`config.mk`:
```
export PLATFORM = asap7
export DESIGN_NAME = meteor_collision
export DESIGN_NICKNAME = d
export VERILOG_FILES = /design/src/rtl/meteor_collision.sv
export SDC_FILE = /design/constraint.sdc
export NUM_CORES = 1
export LEC_CHECK = 0
export BUFFER_PORTS_ARGS = -buffer_cell BUFx4_ASAP7_75t_R
export CORE_ASPECT_RATIO = 0.75
export CORE_MARGIN = 1.5
export CORE_UTILIZATION = 45
export CORNER = TC
export CTS_BUF_LIST = BUFx2_ASAP7_75t_R
export DETAILED_ROUTE_END_ITERATION = 6
export PLACE_DENSITY = 0.71
export SYNTH_ARGS = -nofsm -noshare
export SYNTH_HDL_FRONTEND = slang
export SYNTH_SLANG_ARGS = --single-unit
```
`constraint.sdc`:
```
# times in ps, capacitances in fF
create_clock -name clk -period 540 [get_ports clk]
set_input_delay 27 -clock clk [delete_from_list [all_inputs] [get_ports clk]]
set_output_delay 27 -clock clk [all_outputs]
set_load 2 [all_outputs]
```
`src/rtl/meteor_collision.sv`:
```
// meteor_collision: player/meteor overlap test, lives counter, post-hit invulnerability and game-over.
// Optional bonus-life counter is built only when METEOR_COLLISION_BONUS_LIFE_EN is defined.
module meteor_collision #(
    parameter int NUM_METEORS   = 6,
    parameter int METEOR_W      = 16,
    parameter int METEOR_H      = 16,
    parameter int PLAYER_W      = 32,
    parameter int PLAYER_H      = 16,
    parameter int PLAYER_Y      = 440,
    parameter int START_LIVES   = 3,
    parameter int MAX_LIVES     = 7,
    parameter int INVULN_CYCLES = 50,
    parameter int BONUS_PASSES  = 32
) (
    input  logic                       clk,
    input  logic                       reset,
    input  logic                       game_enable,
    input  logic [9:0]                 player_x,
    input  logic [NUM_METEORS*10-1:0]  meteor_x,
    input  logic [NUM_METEORS*9-1:0]   meteor_y,
    input  logic [NUM_METEORS-1:0]     meteor_active,
    input  logic                       meteor_passed,
    output logic [NUM_METEORS-1:0]     deactivate_meteors,
    output logic                       player_hit,
    output logic [2:0]                 lives,
    output logic                       invulnerable,
    output logic                       game_over
);

    localparam int TIMER_W = $clog2(INVULN_CYCLES);
    localparam logic [TIMER_W-1:0] TIMER_LOAD = TIMER_W'(INVULN_CYCLES - 1);
    localparam logic [10:0] PW_11  = 11'(PLAYER_W);
    localparam logic [10:0] MW_11  = 11'(METEOR_W);
    localparam logic [10:0] MH_11  = 11'(METEOR_H);
    localparam logic [10:0] PY_TOP = 11'(PLAYER_Y);
    localparam logic [10:0] PY_BOT = 11'(PLAYER_Y + PLAYER_H);
    localparam logic [2:0]  LIVES_RST = 3'(START_LIVES);
    localparam logic [2:0]  LIVES_MAX = 3'(MAX_LIVES);

    typedef enum logic [1:0] {
        S_PLAY   = 2'd0,
        S_INVULN = 2'd1,
        S_OVER   = 2'd2
    } state_t;

    // Eleven-bit operands keep edge sums from wrapping near the screen border.
    function automatic logic box_overlap(input logic [9:0] px, input logic [9:0] mx,
                                         input logic [8:0] my);
        logic [10:0] px_l, mx_l, my_l;
        px_l = {1'b0, px};
        mx_l = {1'b0, mx};
        my_l = {2'b00, my};
        return (mx_l < px_l + PW_11) && (px_l < mx_l + MW_11) &&
               (my_l < PY_BOT) && (PY_TOP < my_l + MH_11);
    endfunction

    logic [NUM_METEORS-1:0] ovl_d, ovl_q;
    state_t                 state_d, state_q;
    logic [TIMER_W-1:0]     timer_d, timer_q;
    logic [2:0]             lives_d, lives_q, lives_up;
    logic [NUM_METEORS-1:0] deact_d, deact_q;
    logic                   hit_d, hit_q;
    logic                   invuln_d, invuln_q;
    logic                   over_d, over_q;
    logic                   award;

    // Stage 1: per-slot overlap mask
    always_comb begin
        ovl_d = '0;
        for (int i = 0; i < NUM_METEORS; i++) begin
            ovl_d[i] = meteor_active[i] &&
                       box_overlap(player_x, meteor_x[i*10 +: 10], meteor_y[i*9 +: 9]);
        end
        if (!game_enable) begin
            ovl_d = '0;
        end
    end

    always_ff @(posedge clk) begin
        if (!reset) begin
            ovl_q <= '0;
        end else begin
            ovl_q <= ovl_d;
        end
    end

`ifdef METEOR_COLLISION_BONUS_LIFE_EN
    logic [5:0] bonus_d, bonus_q;

    always_comb begin
        bonus_d = bonus_q;
        award   = 1'b0;
        if (game_enable && meteor_passed && (state_q != S_OVER)) begin
            if (({1'b0, bonus_q} + 7'd1) == 7'(BONUS_PASSES)) begin
                bonus_d = '0;
                award   = 1'b1;
            end else begin
                bonus_d = bonus_q + 6'd1;
            end
        end
    end

    always_ff @(posedge clk) begin
        if (!reset) begin
            bonus_q <= '0;
        end else begin
            bonus_q <= bonus_d;
        end
    end
`else
    logic unused_passed;
    assign award         = 1'b0;
    assign unused_passed = meteor_passed | (BONUS_PASSES == 0);
`endif

    // Stage 2: lives / invulnerability FSM with registered outputs
    always_comb begin
        state_d  = state_q;
        timer_d  = timer_q;
        lives_d  = lives_q;
        deact_d  = '0;
        hit_d    = 1'b0;
        lives_up = (award && (lives_q < LIVES_MAX)) ? lives_q + 3'd1 : lives_q;
        if (game_enable) begin
            case (state_q)
                S_PLAY: begin
                    if (|ovl_q) begin
                        deact_d = ovl_q;
                        hit_d   = 1'b1;
                        // A bonus landing on the same edge cancels the loss.
                        lives_d = award ? lives_q : lives_q - 3'd1;
                        if (lives_d == 3'd0) begin
                            state_d = S_OVER;
                        end else begin
                            state_d = S_INVULN;
                            timer_d = TIMER_LOAD;
                        end
                    end else begin
                        lives_d = lives_up;
                    end
                end
                S_INVULN: begin
                    deact_d = ovl_q;
                    lives_d = lives_up;
                    if (timer_q == '0) begin
                        state_d = S_PLAY;
                    end else begin
                        timer_d = timer_q - 1'b1;
                    end
                end
                S_OVER: begin
                    lives_d = 3'd0;
                end
                default: begin
                    state_d = S_PLAY;
                end
            endcase
        end
        invuln_d = (state_d == S_INVULN);
        over_d   = (state_d == S_OVER);
    end

    always_ff @(posedge clk) begin
        if (!reset) begin
            state_q  <= S_PLAY;
            timer_q  <= '0;
            lives_q  <= LIVES_RST;
            deact_q  <= '0;
            hit_q    <= 1'b0;
            invuln_q <= 1'b0;
            over_q   <= 1'b0;
        end else begin
            state_q  <= state_d;
            timer_q  <= timer_d;
            lives_q  <= lives_d;
            deact_q  <= deact_d;
            hit_q    <= hit_d;
            invuln_q <= invuln_d;
            over_q   <= over_d;
        end
    end

    assign deactivate_meteors = deact_q;
    assign player_hit         = hit_q;
    assign lives              = lives_q;
    assign invulnerable       = invuln_q;
    assign game_over          = over_q;

endmodule

```
`asap7_excerpts/config.mk`:
```
# Some lines of asap7/config.mk
# A value set with ?= is a default, which the design's own settings replace.
export DONT_USE_CELLS          = *x1p*_ASAP7* *xp*_ASAP7*
export DONT_USE_CELLS          += SDF* ICG*
export IO_PLACER_H             ?= M4
export IO_PLACER_V             ?= M5
export MIN_ROUTING_LAYER       ?= M2
export MIN_CLK_ROUTING_LAYER   ?= M4
export MAX_ROUTING_LAYER       ?= M7
```
`asap7_excerpts/tech.lef`:
```
# Some lines of asap7/lef/asap7_tech_1x_201209.lef
LAYER M1
  TYPE ROUTING ;
  DIRECTION VERTICAL ;
  PITCH 0.036 ;
  WIDTH 0.018 ;
END M1
LAYER M2
  TYPE ROUTING ;
  DIRECTION HORIZONTAL ;
  WIDTH 0.018 ;
  PITCH 0.045 0.036 ;
END M2
LAYER M3
  TYPE ROUTING ;
  DIRECTION VERTICAL ;
  PITCH 0.036 ;
  WIDTH 0.018 ;
END M3
LAYER M4
  TYPE ROUTING ;
  DIRECTION HORIZONTAL ;
  PITCH 0.048 ;
  WIDTH 0.024 ;
END M4
LAYER M5
  TYPE ROUTING ;
  DIRECTION VERTICAL ;
  PITCH 0.048 ;
  WIDTH 0.024 ;
END M5
LAYER M6
  TYPE ROUTING ;
  DIRECTION HORIZONTAL ;
  PITCH 0.064 ;
  WIDTH 0.032 ;
END M6
LAYER M7
  TYPE ROUTING ;
  DIRECTION VERTICAL ;
  PITCH 0.064 ;
  WIDTH 0.032 ;
  TYPE ROUTING ;
  DIRECTION VERTICAL ;
END M7
# Some lines of asap7/lef/asap7sc7p5t_28_R_1x_220121a.lef
SITE asap7sc7p5t
  CLASS CORE ;
  SIZE 0.054 BY 0.270 ;
END asap7sc7p5t
```
`asap7_excerpts/setRC.tcl`:
```
# Some lines of asap7/setRC.tcl
# Resistance in kohm and capacitance in fF, per um of wire. Final timing uses extracted values instead.
set_layer_rc -layer M2 -resistance 4.62311E-02 -capacitance 1.84542E-01
set_layer_rc -layer M3 -resistance 3.63251E-02 -capacitance 1.53955E-01
set_layer_rc -layer M4 -resistance 2.03083E-02 -capacitance 1.89434E-01
set_layer_rc -layer M5 -resistance 1.93005E-02 -capacitance 1.71593E-01
set_layer_rc -layer M6 -resistance 1.18619E-02 -capacitance 1.76146E-01
set_layer_rc -layer M7 -resistance 1.25311E-02 -capacitance 1.47030E-01
set_wire_rc -signal -resistance 3.23151E-02 -capacitance 1.73323E-01
set_wire_rc -clock -resistance 5.13971E-02 -capacitance 1.44549E-01
```
`asap7_excerpts/cells.lib`:
```
/* An excerpt, not the whole library; the values are those that the flow read. It holds, for a
   selection of cell families, the type with the most total area after synthesis of run 1. It also
   covers part of the worst setup path after layout of run 1. Delay tables are given for some arcs
   of that path. Of an arc's conditions, only those that set its delay on the path are kept. Units
   and nominal conditions, the same in each file, are given once. Other cells, attributes and tables
   are omitted. */
/* asap7/lib/NLDM/asap7sc7p5t_AO_RVT_TT_nldm_211120.lib.gz */
library (asap7sc7p5t_AO_RVT_TT_nldm_211120) {
  delay_model : table_lookup;
  capacitive_load_unit (1,ff);
  leakage_power_unit : "1pW";
  time_unit : "1ps";
  voltage_unit : "1V";
  nom_temperature : 25;
  nom_voltage : 0.7;
  operating_conditions (PVT_0P7V_25C) {
    process : 1;
    temperature : 25;
    voltage : 0.7;
  }
  cell (AO21x1_ASAP7_75t_R) {
    area : 0.08748;
    leakage_power () {
      value : 121.333;
    }
    pin (Y) {
      direction : output;
      function : "(A1 * A2) + (B)";
    }
    pin (A1) {
      direction : input;
      capacitance : 0.556025;
    }
    pin (A2) {
      direction : input;
      capacitance : 0.57002;
    }
    pin (B) {
      direction : input;
      capacitance : 0.570737;
    }
  }
}
/* asap7/lib/NLDM/asap7sc7p5t_OA_RVT_TT_nldm_211120.lib.gz */
library (asap7sc7p5t_OA_RVT_TT_nldm_211120) {
  lu_table_template (delay_template_7x7_x1) {
    variable_1 : input_net_transition;
    variable_2 : total_output_net_capacitance;
  }
  cell (OAI21x1_ASAP7_75t_R) {
    area : 0.11664;
    pin (Y) {
      direction : output;
      function : "(!A1 * !A2) + (!B)";
      timing () {
        related_pin : "B";
        timing_sense : negative_unate;
        timing_type : combinational;
        when : "(!A1 * A2)";
        cell_rise (delay_template_7x7_x1) {
          index_1 ("5, 10, 20, 40, 80, 160, 320");
          index_2 ("0.72, 1.44, 2.88, 5.76, 11.52, 23.04, 46.08");
          values ( \
            "5.88369, 7.38164, 10.3578, 16.1743, 27.6714, 50.6539, 96.2304", \
            "7.60253, 9.22537, 12.1412, 17.976, 29.5605, 52.441, 97.9558", \
            "10.0604, 12.2765, 15.8883, 21.7398, 33.3176, 56.1454, 101.611", \
            "13.3827, 16.5399, 21.5145, 29.0774, 40.9278, 63.4128, 109.339", \
            "17.9001, 22.2885, 29.1687, 39.7426, 55.1024, 79.0053, 123.973", \
            "23.9921, 30.0369, 39.4875, 54.3169, 75.889, 107.361, 154.853", \
            "32.6278, 40.5544, 53.4187, 73.6242, 103.975, 147.918, 211.22" \
          );
        }
      }
    }
    pin (A1) {
      direction : input;
      capacitance : 1.1124;
    }
    pin (A2) {
      direction : input;
      capacitance : 0.952497;
    }
    pin (B) {
      direction : input;
      capacitance : 1.25069;
    }
  }
}
/* asap7/lib/NLDM/asap7sc7p5t_SEQ_RVT_TT_nldm_220123.lib */
library (asap7sc7p5t_SEQ_RVT_TT_nldm_220123) {
  lu_table_template (delay_template_7x7) {
    variable_1 : input_net_transition;
    variable_2 : total_output_net_capacitance;
  }
  cell (DFFHQNx1_ASAP7_75t_R) {
    area : 0.2916;
    leakage_power () {
      value : 229.737;
    }
    pin (QN) {
      direction : output;
      function : "IQN";
      timing () {
        related_pin : "CLK";
        timing_sense : non_unate;
        timing_type : rising_edge;
        cell_fall (delay_template_7x7) {
          index_1 ("5, 10, 20, 40, 80, 160, 320");
          index_2 ("0.72, 1.44, 2.88, 5.76, 11.52, 23.04, 46.08");
          values ( \
            "45.3965, 50.6291, 58.9449, 71.3712, 92.0028, 130.155, 205.035", \
            "47.1353, 52.3665, 60.6831, 73.1098, 93.7363, 131.906, 206.78", \
            "50.4067, 55.6394, 63.9543, 76.3841, 97.0178, 135.181, 210.049", \
            "56.0443, 61.2689, 69.5821, 82.014, 102.663, 140.816, 215.688", \
            "63.7522, 69.0054, 77.3232, 89.7627, 110.403, 148.556, 223.446", \
            "74.2208, 79.4393, 87.7537, 100.194, 120.85, 159.017, 233.905", \
            "88.24, 93.4425, 101.744, 114.199, 134.848, 173.039, 247.907" \
          );
        }
      }
    }
    pin (CLK) {
      direction : input;
      capacitance : 0.474736;
    }
    pin (D) {
      direction : input;
      capacitance : 0.558822;
    }
    ff (IQN,IQNN) {
      clocked_on : "CLK";
      next_state : "!D";
    }
  }
}
/* asap7/lib/NLDM/asap7sc7p5t_SIMPLE_RVT_TT_nldm_211120.lib.gz */
library (asap7sc7p5t_SIMPLE_RVT_TT_nldm_211120) {
  cell (XNOR2x2_ASAP7_75t_R) {
    area : 0.16038;
    leakage_power () {
      value : 236.537;
    }
    pin (Y) {
      direction : output;
      function : "(A * B) + (!A * !B)";
    }
    pin (A) {
      direction : input;
      capacitance : 0.972655;
    }
    pin (B) {
      direction : input;
      capacitance : 0.940348;
    }
  }
}
```
=== Use of the excerpt's cells after synthesis of run 1 ===
{| class="wikitable"
|+ Cells by type
! library cell !! number !! total area (sq um)
|-
| DFFHQNx1 || 26 || 7.582
|-
| AO21x1 || 62 || 5.424
|-
| XNOR2x2 || 20 || 3.208
|-
| OAI21x1 || 7 || 0.816
|-
| other types (39) || 460 || 48.683
|-
| total || 575 || 65.712
|}

=== Worst setup path after layout of run 1, arc by arc ===
Loads are pin plus wire capacitance. Wire resistance can move a delay away from a plain table lookup.

* Path kind: register to register
* Clock arrival at the launching flip-flop: 51.6 ps

{| class="wikitable"
|+ Arcs
! library cell !! arc !! edges !! wire delay to the input (ps) !! slew at the input (ps) !! load capacitance (fF) !! arc delay (ps) !! arrival at the output (ps)
|-
| DFFHQNx1 || CLK -> QN || rise -> fall || 0.0 || 44.3 || 2.39 || 67.4 || 119.0
|-
| AND4x1 || D -> Y || fall -> fall || 0.4 || 32.4 || 1.96 || 29.6 || 149.0
|-
| AND2x2 || B -> Y || fall -> fall || 0.3 || 17.5 || 3.97 || 28.3 || 177.6
|-
| OR3x1 || C -> Y || fall -> fall || 0.2 || 19.0 || 1.57 || 35.0 || 212.8
|-
| OAI21x1 || B -> Y || fall -> rise || 0.2 || 18.4 || 0.67 || 9.5 || 222.6
|-
| AND3x2 || C -> Y || rise -> rise || 0.1 || 26.1 || 6.38 || 44.5 || 267.1
|-
| AND3x1 || C -> Y || rise -> rise || 0.4 || 38.0 || 5.41 || 49.3 || 316.8
|-
| AND4x1 || D -> Y || rise -> rise || 0.3 || 55.4 || 0.56 || 35.2 || 352.4
|-
| OA21x2 || A1 -> Y || rise -> rise || 0.0 || 13.6 || 0.72 || 21.9 || 374.3
|}

* Arrival: 374.4 ps
* Data required time: 580.6 ps
* Path slack: 206.2 ps

==> impl_metrics.tcl, run 1 <==
set metrics [dict create \
    status "completed" \
    coreArea_um2 142.9 \
    avgRoutedWirePerCell_um 2.055 \
    r2r_cells 8 \
    clk_pin_slew_worst_paths_ps 44 \
    comb_power_share_pct 61.9 \
    cp_num_cells 8 \
    firstDrtPassIters 3 \
    synthDistinctLibCells 43 \
    p_sw_uw 75.21 \
    tns_ps 0 \
    stdcell_area_um2 79.62 \
    port_buffers 144 \
    synth.yosys.seq_area_share_pct 11.54 \
    crit_family "simple AND/OR/NAND/NOR gates" \
    start_util_pct 45.97 \
    post_cts_resized 0 \
    rows 38 \
    drt-vias-per-instance 7.680 \
    grt_max_degree 26 \
    cts_max_level 1 \
    fillerInstances 764 \
    seqPwrFrac_pct 27.1 \
    wl_m3_um 674 \
    die_height_um 13.47 \
    cp_slowest_cell "DFFHQNx1" \
    ctsHoldBuffers 0 \
    wl_m2_um 626 \
    syn_avg_cell_area_um2 0.1143 \
    power_leakage_nw 66.48 \
    p_sw_share_pct 35.67 \
    root_buffer "BUFx2" \
    place_area_um2 79.34 \
    place.gp.congestion 0.5631 \
    ant_nets 0 \
    power.density_nw_per_um2 2648 \
    finalClockSkew_ps 6.004 \
    ff_latch_area_um2 7.582 \
    max-vdd-ir-drop_v 0.001114 \
    clock_sink_count 26 \
    grt_setup_unrepaired "false" \
    vias 5837 \
    crit_type "reg2reg" \
    die_w_um 16.95 \
    fin_crit_sh_pct 61.81 \
    tightest_slew_ps 136.3 \
    worstSetupEndpointType "flip-flop" \
    cp_common_cell "AND4x1" \
    cts_tree "built" \
    r2r_end "timer_q[2]" \
    synth_warnings 1 \
    area_growth_pct 21.17 \
    grt.overflow.total 0 \
    setup_viol_count_final 0 \
    multi_input_area_um2 52.46 \
    critPathLaunchType "flip-flop" \
    grt_pass1_wl_mm 2.470 \
    post-cts-setup-buffer-count 0 \
    min_path_type "in2reg" \
    drv_cap 0 \
    grtUsageTotal_pct 7.992 \
    route.m4.wl_um 156 \
    finalWirelength_mm 1.562 \
    drv_slew 0 \
    p_int_uw 135.6 \
    drive_gt1_share_pct 48.98 \
    worstHoldStart "reset" \
    drtIter0Drc 125 \
    crit_path_max_incr_delay_ps 67 \
    netlist_instances 575 \
    grt_pass1_vias 5514 \
    worstPathCellList "AND4x1 > AND2x2 > OR3x1 > OAI21x1 > AND3x2 > AND3x1 > AND4x1 > OA21x2" \
    drc 0 \
    dp.final_hpwl_mm 1.344 \
    slew_headroom_pct 57.42 \
    clock_path_buffers 2 \
    synth_seq_cells 26 \
    synth_area_um2 65.71 \
    crit_arrival_ps 374 \
    r2r_slack_ps 206 \
    critPathMaxFanout 8 \
    cts-buffers-inserted 3 \
    clk_latency_ps 52 \
    worstHoldPathCells 2 \
    syn_nets 709 \
    hold_viol_final 0 \
    crit-reg2reg-launch "ovl_q[4]" \
    pin_count 146 \
    fp.dieArea_um2 228.3 \
    n_antenna_cell 0 \
    critPathBufInv 0 \
    nNetsFinal 819 \
    min_period_ps 333.8 \
    max_freq_ghz 2.996 \
    min_to "game_over" \
    required_ps 581 \
    clkPwrFrac_pct 11.0 \
]
==> how the worst max path moves through the flow <==
stage	from	endpoint	slack, ps
floorplan	timer_q[0]	timer_q[2]	238
CTS	ovl_q[4]	timer_q[2]	210
detailed placement	player_x[4]	ovl_q[4]	191
global placement	player_x[4]	ovl_q[4]	195
finish	ovl_q[4]	timer_q[2]	206
global route	state_q[0]	timer_q[2]	198
==> registers in the layout, indices dropped and copies added (netlist names) <==
register and cells:
game_over 1, ovl_q 6, invulnerable 1, player_hit 1, lives 3, deactivate_meteors 6
timer_q 6, state_q 2
==> cell usage in the layout (no fill, tap or decap), types with 4 or more instances in the layout <==
master,Yosys,routed
OA22x2,7,7
NOR2x1,33,33
MAJx2,19,19
XNOR2x2,20,20
BUFx4,0,144
OR3x1,36,36
AOI211x1,6,6
AO32x1,5,5
OR2x2,18,18
AND2x2,34,34
OA211x2,13,13
OAI22x1,6,6
AO21x1,62,62
DFFHQNx1,26,26
XOR2x2,10,10
AO31x2,12,12
AO221x1,13,13
AND4x1,10,10
OA221x2,4,4
OR4x1,4,4
AOI21x1,7,7
NAND2x1,30,30
AND5x1,4,4
AO22x1,14,14
OAI21x1,7,7
INVx1,42,42
AND3x1,28,28
OA21x2,30,30
INVx2,7,8
AOI221x1,8,8
==> metal layers <==
metal	part of all wire [%]	track usage [%]	vias up
M1	-	-	2317
M2	40	18.57	3074
M3	43	14.77	366
M4	10	2.702	80
M5	6.7	3.001	0
M6	0	0	0
M7	0	0	-
==> logic make-up (layout without fill, tap and decap cells) <==
logic type	after synthesis	count (layout)	synth area share [%]
adders and majority gates	19	19	3.794
and+or+nand+nor	203	203	28.22
AOI/OAI and AO/OA	204	204	39.69
buffers and inverters	90	199	8.631
DFF	26	26	11.54
xor gates and xnor gates	33	33	8.121
==> metrics by stage <==
step           cells  utilization, %  power (mW)  hold slack [ps]  setup WS, ps
5_1_grt          760           55.70      0.2182            2.017         198.0
3_3_place_gp     756           55.51      0.1881            54.00         194.8
4_1_cts          760           55.70      0.2111            2.448         210.4
6_report         760           55.70      0.2109            2.851         206.2
2_1_floorplan    575               -      0.1544            44.81         238.3
3_5_place_dp     756           55.51      0.1901            56.20         190.6
==> power groups by stage <==
stage	Sequential (mW)	Clock [mW]	Combinational, mW
after detailed placement	0.0599	0	0.130
final	0.0572	0.0231	0.131
after global routing	0.0572	0.0248	0.136
after CTS	0.0572	0.0234	0.130
after global placement	0.0599	0	0.128
after floorplan	0.0598	0	0.0947
==> synthesized netlist by cell type, drive strengths merged <==
cell type	n	area share, %
AO21	62	8.3
INV	51	3.6
BUF	39	5.0
OR3	36	4.8
AND2	34	4.5
NOR2	33	4.4
AND3	31	4.5
NAND2	30	4.0
OA21	30	4.7
DFFHQN	26	12
XNOR2	22	5.4
MAJ	19	3.8
OR2	18	2.4
AO22	14	2.8
AO221	13	2.9
OA211	13	2.3
AO31	12	4.3
XOR2	11	2.7
AND4	10	1.6
AOI221	8	2.5
AOI21	7	1.2
OA22	7	1.6
OAI21	7	1.2
AOI211	6	1.6
OAI22	6	1.3
AO32	5	0.89
AND5	4	0.71
OA221	4	1.4
OR4	4	0.62
AO222	3	0.80
NOR3	3	0.73
OA31	3	1.0
AOI22	2	0.44
OA222	2	0.53
==> layout make-up <==
class                           instances  area share [%]
Sequential cell                        26           9.522
Timing Repair Buffer                  144           18.46
Inverter                               51           3.003
Clock inverter                          1         0.07325
Multi-Input combinational cell        459           65.89
Tap cell                               76           2.783
Clock buffer                            3          0.2747
Note: power is estimated with default switching activity, not from simulation.
==> run 2: changes to the inputs <==
--- a/config.mk
+++ b/config.mk
@@ -12,7 +12,7 @@
 export CORNER = TC
 export CTS_BUF_LIST = BUFx2_ASAP7_75t_R
 export DETAILED_ROUTE_END_ITERATION = 6
-export PLACE_DENSITY = 0.71
+export PLACE_DENSITY = 0.74
 export SYNTH_ARGS = -nofsm -noshare
 export SYNTH_HDL_FRONTEND = slang
 export SYNTH_SLANG_ARGS = --single-unit
==> constraint.sdc (replaced) <==
# times in ps, capacitances in fF
create_clock -name clk -period 280 [get_ports clk]
set_input_delay 14 -clock clk [delete_from_list [all_inputs] [get_ports clk]]
set_output_delay 14 -clock clk [all_outputs]
set_load 2 [all_outputs]
==> run 2 against run 1 <==
  * Global-route usage increased by 0.38 points
  * Cell count grew 7.4%
  * Sequential cell count did not move
  * The run now ends with negative setup slack unresolved
  * Die area did not move
  * Critical endpoint unchanged
==> impl_metrics.tcl, run 2 (synthesis gave the netlist of run 1 again) <==
set metrics [dict create \
    grt.overflow.total 0 \
    min_period_ps 284.1 \
    avgRoutedWirePerCell_um 1.985 \
    place.gp.congestion 0.5542 \
    drtIter0Drc 210 \
    finalWirelength_mm 1.620 \
    clk_pin_slew_worst_paths_ps 50 \
    fin_util_pct 59.33 \
    nNetsFinal 875 \
    max_freq_ghz 3.520 \
    violations "negative setup slack" \
    power_leakage_nw 74.56 \
    max-vdd-ir-drop_v 0.001877 \
    p_int_uw 273.8 \
    comb_power_share_pct 62.6 \
    cts_tree "built" \
    ant_nets 0 \
    clk_latency_ps 54 \
    grt_pass1_wl_mm 2.571 \
    worstSetupEndpointType "flip-flop" \
    grt_pass1_vias 5910 \
    layout_commonest_cell "BUFx4" \
    drv_slew 0 \
    pin_count 146 \
    finalClockSkew_ps 4.288 \
    clock_sink_count 26 \
    root_buffer "BUFx2" \
    mostFrequentLayoutCells "BUFx4, AO21x1, INVx1, BUFx3, OR3x1" \
    tightest_slew_ps 70.18 \
    r2r_slack_ps -4 \
    tns_ps -4.087 \
    required_ps 326 \
    rows 38 \
    dp.final_hpwl_mm 1.415 \
    firstDrtPassIters 4 \
    die_height_um 13.47 \
    power.density_nw_per_um2 5036 \
    slew_headroom_pct 78.07 \
    critPathLaunchType "flip-flop" \
    vias 6055 \
    start_util_pct 45.97 \
    setup_viol_count_final 2 \
    seqPwrFrac_pct 25.8 \
    drive_gt1_share_pct 52.97 \
    fin_crit_sh_pct 101.5 \
    crit-reg2reg-launch "ovl_q[4]" \
    die_w_um 16.95 \
    cts-buffers-inserted 3 \
    min_path_type "in2reg" \
    coreArea_um2 142.9 \
    dp_cells 800 \
    crit_type "reg2reg" \
    crit_arrival_ps 330 \
    p_sw_share_pct 35.89 \
    grt_max_degree 18 \
    grt_setup_unrepaired "true" \
    grtUsageTotal_pct 8.373 \
    worstHoldStart "game_enable" \
    drt-vias-per-instance 7.420 \
    r2r_cells 8 \
    clkPwrFrac_pct 11.7 \
    min_to "state_q[1]" \
    n_antenna_cell 0 \
    worstHoldPathCells 5 \
    status "finished, violations left" \
    p_sw_uw 153.3 \
    stdcell_count 816 \
    worst_slack_ps -4.074 \
    fp.dieArea_um2 228.3 \
    hold_viol_final 0 \
    area_growth_pct 29.07 \
    clock_path_buffers 2 \
    r2r_end "timer_q[2]" \
    port_buffers 144 \
    critPathMaxFanout 6 \
    drv_cap 0 \
    post-cts-setup-buffer-count 0 \
    cts_max_level 1 \
    drc 0 \
]
run 2: cell types whose count changed in the layout (fill, tap and decap cells not counted), sizes merged:
| cell | change |
|---|---|
| BUF | +56 |
run 2: worst max path at each step:
stage / start / cells after the start / to / slack [ps]
floorplan: ovl_q[4] / 8 / timer_q[2] / -0.2
global placement: player_x[2] / 9 / ovl_q[5] / -6
detailed placement: player_x[2] / 9 / ovl_q[5] / -11
CTS: ovl_q[4] / 8 / timer_q[2] / -2
global route: ovl_q[4] / 8 / timer_q[2] / -11
finish: ovl_q[4] / 8 / timer_q[2] / -4
run 2: per-layer routing:
| layer | up-vias | track usage [%] | routed length, µm |
|---|---|---|---|
| M7 | - | 0 | 0 |
| M6 | 0 | 0 | 0 |
| M5 | 0 | 3.845 | 137 |
| M4 | 110 | 3.046 | 146 |
| M3 | 353 | 17.32 | 779 |
| M2 | 3160 | 16.55 | 557 |
| M1 | 2432 | - | - |
run 2: repair_timing:
item / CTS / global route
setup endpoints to repair: 2 / 6
resized for setup: 0 / 0
hold endpoints to repair: 12 / 0
hold buffers: 12 / 0
pin swaps: 3 / 0
run 2: final cells by class:
class                           instances  area (µm²)
Inverter                               51       2.391
Tap cell                               76       2.216
Timing Repair Buffer                  200       19.54
Clock buffer                            3      0.2187
Sequential cell                        26       7.582
Multi-Input combinational cell        459       52.79
Fill cell                             756       58.13
Clock inverter                          1     0.07290
run 2: power by group through the flow:
stage | sequential [mW] | clock, mW | combinational [mW]
global route | 0.110 | 0.0534 | 0.278
floorplan | 0.115 | 0 | 0.183
global placement | 0.115 | 0 | 0.259
detailed placement | 0.115 | 0 | 0.264
CTS | 0.110 | 0.0496 | 0.267
finish | 0.110 | 0.0498 | 0.267
run 2: stage by stage:
step	cell area (µm²)	worst slack (ps)	total power [mW]	hold WS [ps]
2_1_floorplan	66.05	-0.2492	0.2981	31.81
3_3_place_gp	83.65	-5.821	0.3741	51.85
5_1_grt	84.81	-10.69	0.4414	11.26
4_1_cts	84.81	-2.208	0.4268	9.474
3_5_place_dp	83.65	-10.74	0.3794	52.60
6_report	84.81	-4.074	0.4271	11.14
run 2: critical path: stages (launching register included):
cell	delay [ps]
DFFHQNx1	71
AND4x1	27
AND2x4	21
OR3x1	31
OAI21x1	10
AND3x4	29
AND3x4	33
AND4x1	30
OA21x2	22
==> run 3: changes to the inputs <==
--- a/config.mk
+++ b/config.mk
@@ -5,6 +5,7 @@
 export SDC_FILE = /design/constraint.sdc
 export NUM_CORES = 1
 export LEC_CHECK = 0
+export ABC_AREA = 1
 export BUFFER_PORTS_ARGS = -buffer_cell BUFx4_ASAP7_75t_R
 export CORE_ASPECT_RATIO = 0.75
 export CORE_MARGIN = 1.5
@@ -12,7 +13,7 @@
 export CORNER = TC
 export CTS_BUF_LIST = BUFx2_ASAP7_75t_R
 export DETAILED_ROUTE_END_ITERATION = 6
-export PLACE_DENSITY = 0.74
+export PLACE_DENSITY = 0.72
 export SYNTH_ARGS = -nofsm -noshare
 export SYNTH_HDL_FRONTEND = slang
 export SYNTH_SLANG_ARGS = --single-unit
==> run 3 against run 2 <==
  * Global-route usage down 1.4 points
  * Non-clock buffer count down 38
  * Highest routed layer unchanged
  * Via count up 0.55%
  * Combinational power up 17%
  * Utilization down 4.6 points
  * Clock power down 6.6%
  * The flow now finishes without violations
  * Critical endpoint is now timer_q[0]
==> impl_metrics.tcl, run 3 <==
set metrics [dict create \
    synthDistinctLibCells 29 \
    area_growth_pct 19.39 \
    start_util_pct 45.87 \
    firstDrtPassIters 2 \
    power.density_nw_per_um2 4937 \
    synth_seq_cells 26 \
    worstHoldPathCells 5 \
    max-vdd-ir-drop_v 0.002699 \
    fp.dieArea_um2 267.0 \
    synthArstFlopShare_pct 0 \
    comb_power_share_pct 66.6 \
    grt_setup_unrepaired "false" \
    drtIter0Drc 67 \
    avgRoutedWirePerCell_um 1.621 \
    drive_gt1_share_pct 37.27 \
    slew_headroom_pct 66.47 \
    grt_pass1_wl_mm 2.541 \
    port_buffers 144 \
    grt_pass1_vias 5652 \
    finalWirelength_mm 1.563 \
    dp_cells 954 \
    die_height_um 14.53 \
    grtUsageTotal_pct 7.016 \
    clkPwrFrac_pct 9.9 \
    cts_tree "built" \
    synth_top_area_share_pct 12.26 \
    pin_count 146 \
    yosys.area.top_type "XOR2x2" \
    p_int_uw 274.5 \
    dp.final_hpwl_mm 1.447 \
    r2r_cells 9 \
    min_path_type "in2reg" \
    ant_nets 0 \
    n_antenna_cell 0 \
    syn_nets 887 \
    rows 42 \
    finalClockSkew_ps 4.354 \
    drv_slew 0 \
    critPathMaxFanout 10 \
    place.gp.congestion 0.5395 \
    grt.overflow.total 0 \
    syn_avg_cell_area_um2 0.1059 \
    drt-vias-per-instance 6.315 \
    fin_crit_sh_pct 94.90 \
    synth.yosys.seq_area_share_pct 9.505 \
    hold_viol_final 0 \
    synth.area.top_cells "XOR2x2, NOR2x1, AOI21x1, OAI21x1, NAND2x1" \
    stdcell_count 964 \
    grt_max_degree 20 \
    max_freq_ghz 3.764 \
    layout_commonest_cell "BUFx4" \
    root_buffer "BUFx2" \
    power_leakage_nw 78.93 \
    yosysMostFrequentCell "NOR2x1" \
    coreArea_um2 173.9 \
    synth_area_um2 79.77 \
    tns_ps 0 \
    setup_viol_count_final 0 \
    status "completed" \
    clock_sink_count 26 \
    cts-buffers-inserted 3 \
    holdWs_ps 1.378 \
    clk_pin_slew_worst_paths_ps 45 \
    required_ps 321 \
    worstSetupEndpointType "flip-flop" \
    clock_path_buffers 2 \
    netlist_instances 753 \
    clk_latency_ps 52 \
    cts_max_level 1 \
    mostFrequentLayoutCells "BUFx4, NOR2x1, NAND2x1" \
    crit_type "reg2reg" \
    crit_arrival_ps 307 \
    seqPwrFrac_pct 23.5 \
    synth_warnings 1 \
    critPathLaunchType "flip-flop" \
    nNetsFinal 1015 \
    die_w_um 18.37 \
    min_period_ps 265.7 \
    vias 6088 \
    p_sw_uw 195.6 \
    p_sw_share_pct 41.61 \
    tightest_slew_ps 107.3 \
    netlist_top_cells_count "NOR2x1, NAND2x1, INVx1" \
    yosys_most_used_dff "DFFHQNx1" \
    finalPower_uw 470.2 \
    drv_cap 0 \
    drc 0 \
]
-- run 3: cell types whose count changed after synthesis, sizes merged, moves of 16 or more --
| cell | change |
|---|---|
| NAND2 | +74 |
| OAI21 | +67 |
| AOI21 | +67 |
| AND3 | -16 |
| XNOR2 | -16 |
| NOR2 | +76 |
| OA21 | -24 |
| XOR2 | +50 |
| AO21 | -31 |
| OR3 | -23 |
| INV | +50 |
-- run 3: worst paths after layout --
check         startpoint                     to  slack, ps
max           timer_q[0]             timer_q[0]         14
min          meteor_y[6]               ovl_q[0]          1
max reg2reg   timer_q[0]             timer_q[0]         14
min reg2reg     ovl_q[4]  deactivate_meteors[4]         61
-- run 3: layout make-up --
class	instances	area, µm²
Clock buffer	3	0.2187
Clock inverter	1	0.05832
Fill cell	1008	78.67
Inverter	101	4.520
Multi-Input combinational cell	587	64.09
Sequential cell	26	7.582
Tap cell	84	2.449
Timing Repair Buffer	162	16.32
-- run 3: repair_timing --
item / 4_1_cts / 5_1_grt
hold endpoints to repair: 7 / 0
resized for setup: 0 / 1
hold buffers: 5 / 0
endpoints found under the setup margin: 0 / 8
setup buffers: 0 / 1
-- run 3: power by group through the flow --
| stage | clock network (mW) | registers (mW) | logic [mW] |
|---|---|---|---|
| CTS | 0.0472 | 0.110 | 0.315 |
| detailed placement | 0 | 0.116 | 0.314 |
| global route | 0.0508 | 0.110 | 0.329 |
| floorplan | 0 | 0.116 | 0.247 |
| global placement | 0 | 0.116 | 0.312 |
| finish | 0.0465 | 0.110 | 0.313 |
-- run 3: per-stage QoR --
stage,worst slack (ps),util (%),cell area (µm²)
5_1_grt,2.476,54.76,95.24
6_report,14.29,54.76,95.24
3_5_place_dp,9.612,54.31,94.45
4_1_cts,4.252,54.68,95.09
2_1_floorplan,9.308,-,79.77
3_3_place_gp,11.89,54.31,94.45
-- run 3: kinds of logic after synthesis --
group                      count (synthesis)  share of synthesized area [%]
adders and majority gates                 21                          3.455
AOI/OAI and AO/OA                        185                          25.81
xor gates and xnor gates                  67                          13.47
DFF                                       26                          9.505
and+or+nand+nor                          314                          37.54
buffers and inverters                    140                          10.22
-- run 3: critical path, stage by stage, from the launching register on --
cell	delay, ps
DFFHQNx1	71
NAND2x2	24
NOR2x2	18
NAND2x2	18
NOR2x1	16
AO21x1	33
AOI21x1	18
BUFx6f	27
OAI21x1	15
AOI21x1	12
-- run 3: layer usage --
layer  routed length, µm  global-route usage, %  vias up
M1                     -                      -     2635
M2                   686                  17.41     3101
M3                   643                  11.99      252
M4                   112                  2.063      100
M5                   121                  2.926        0
M6                     0                      0        0
M7                     0                      0        -
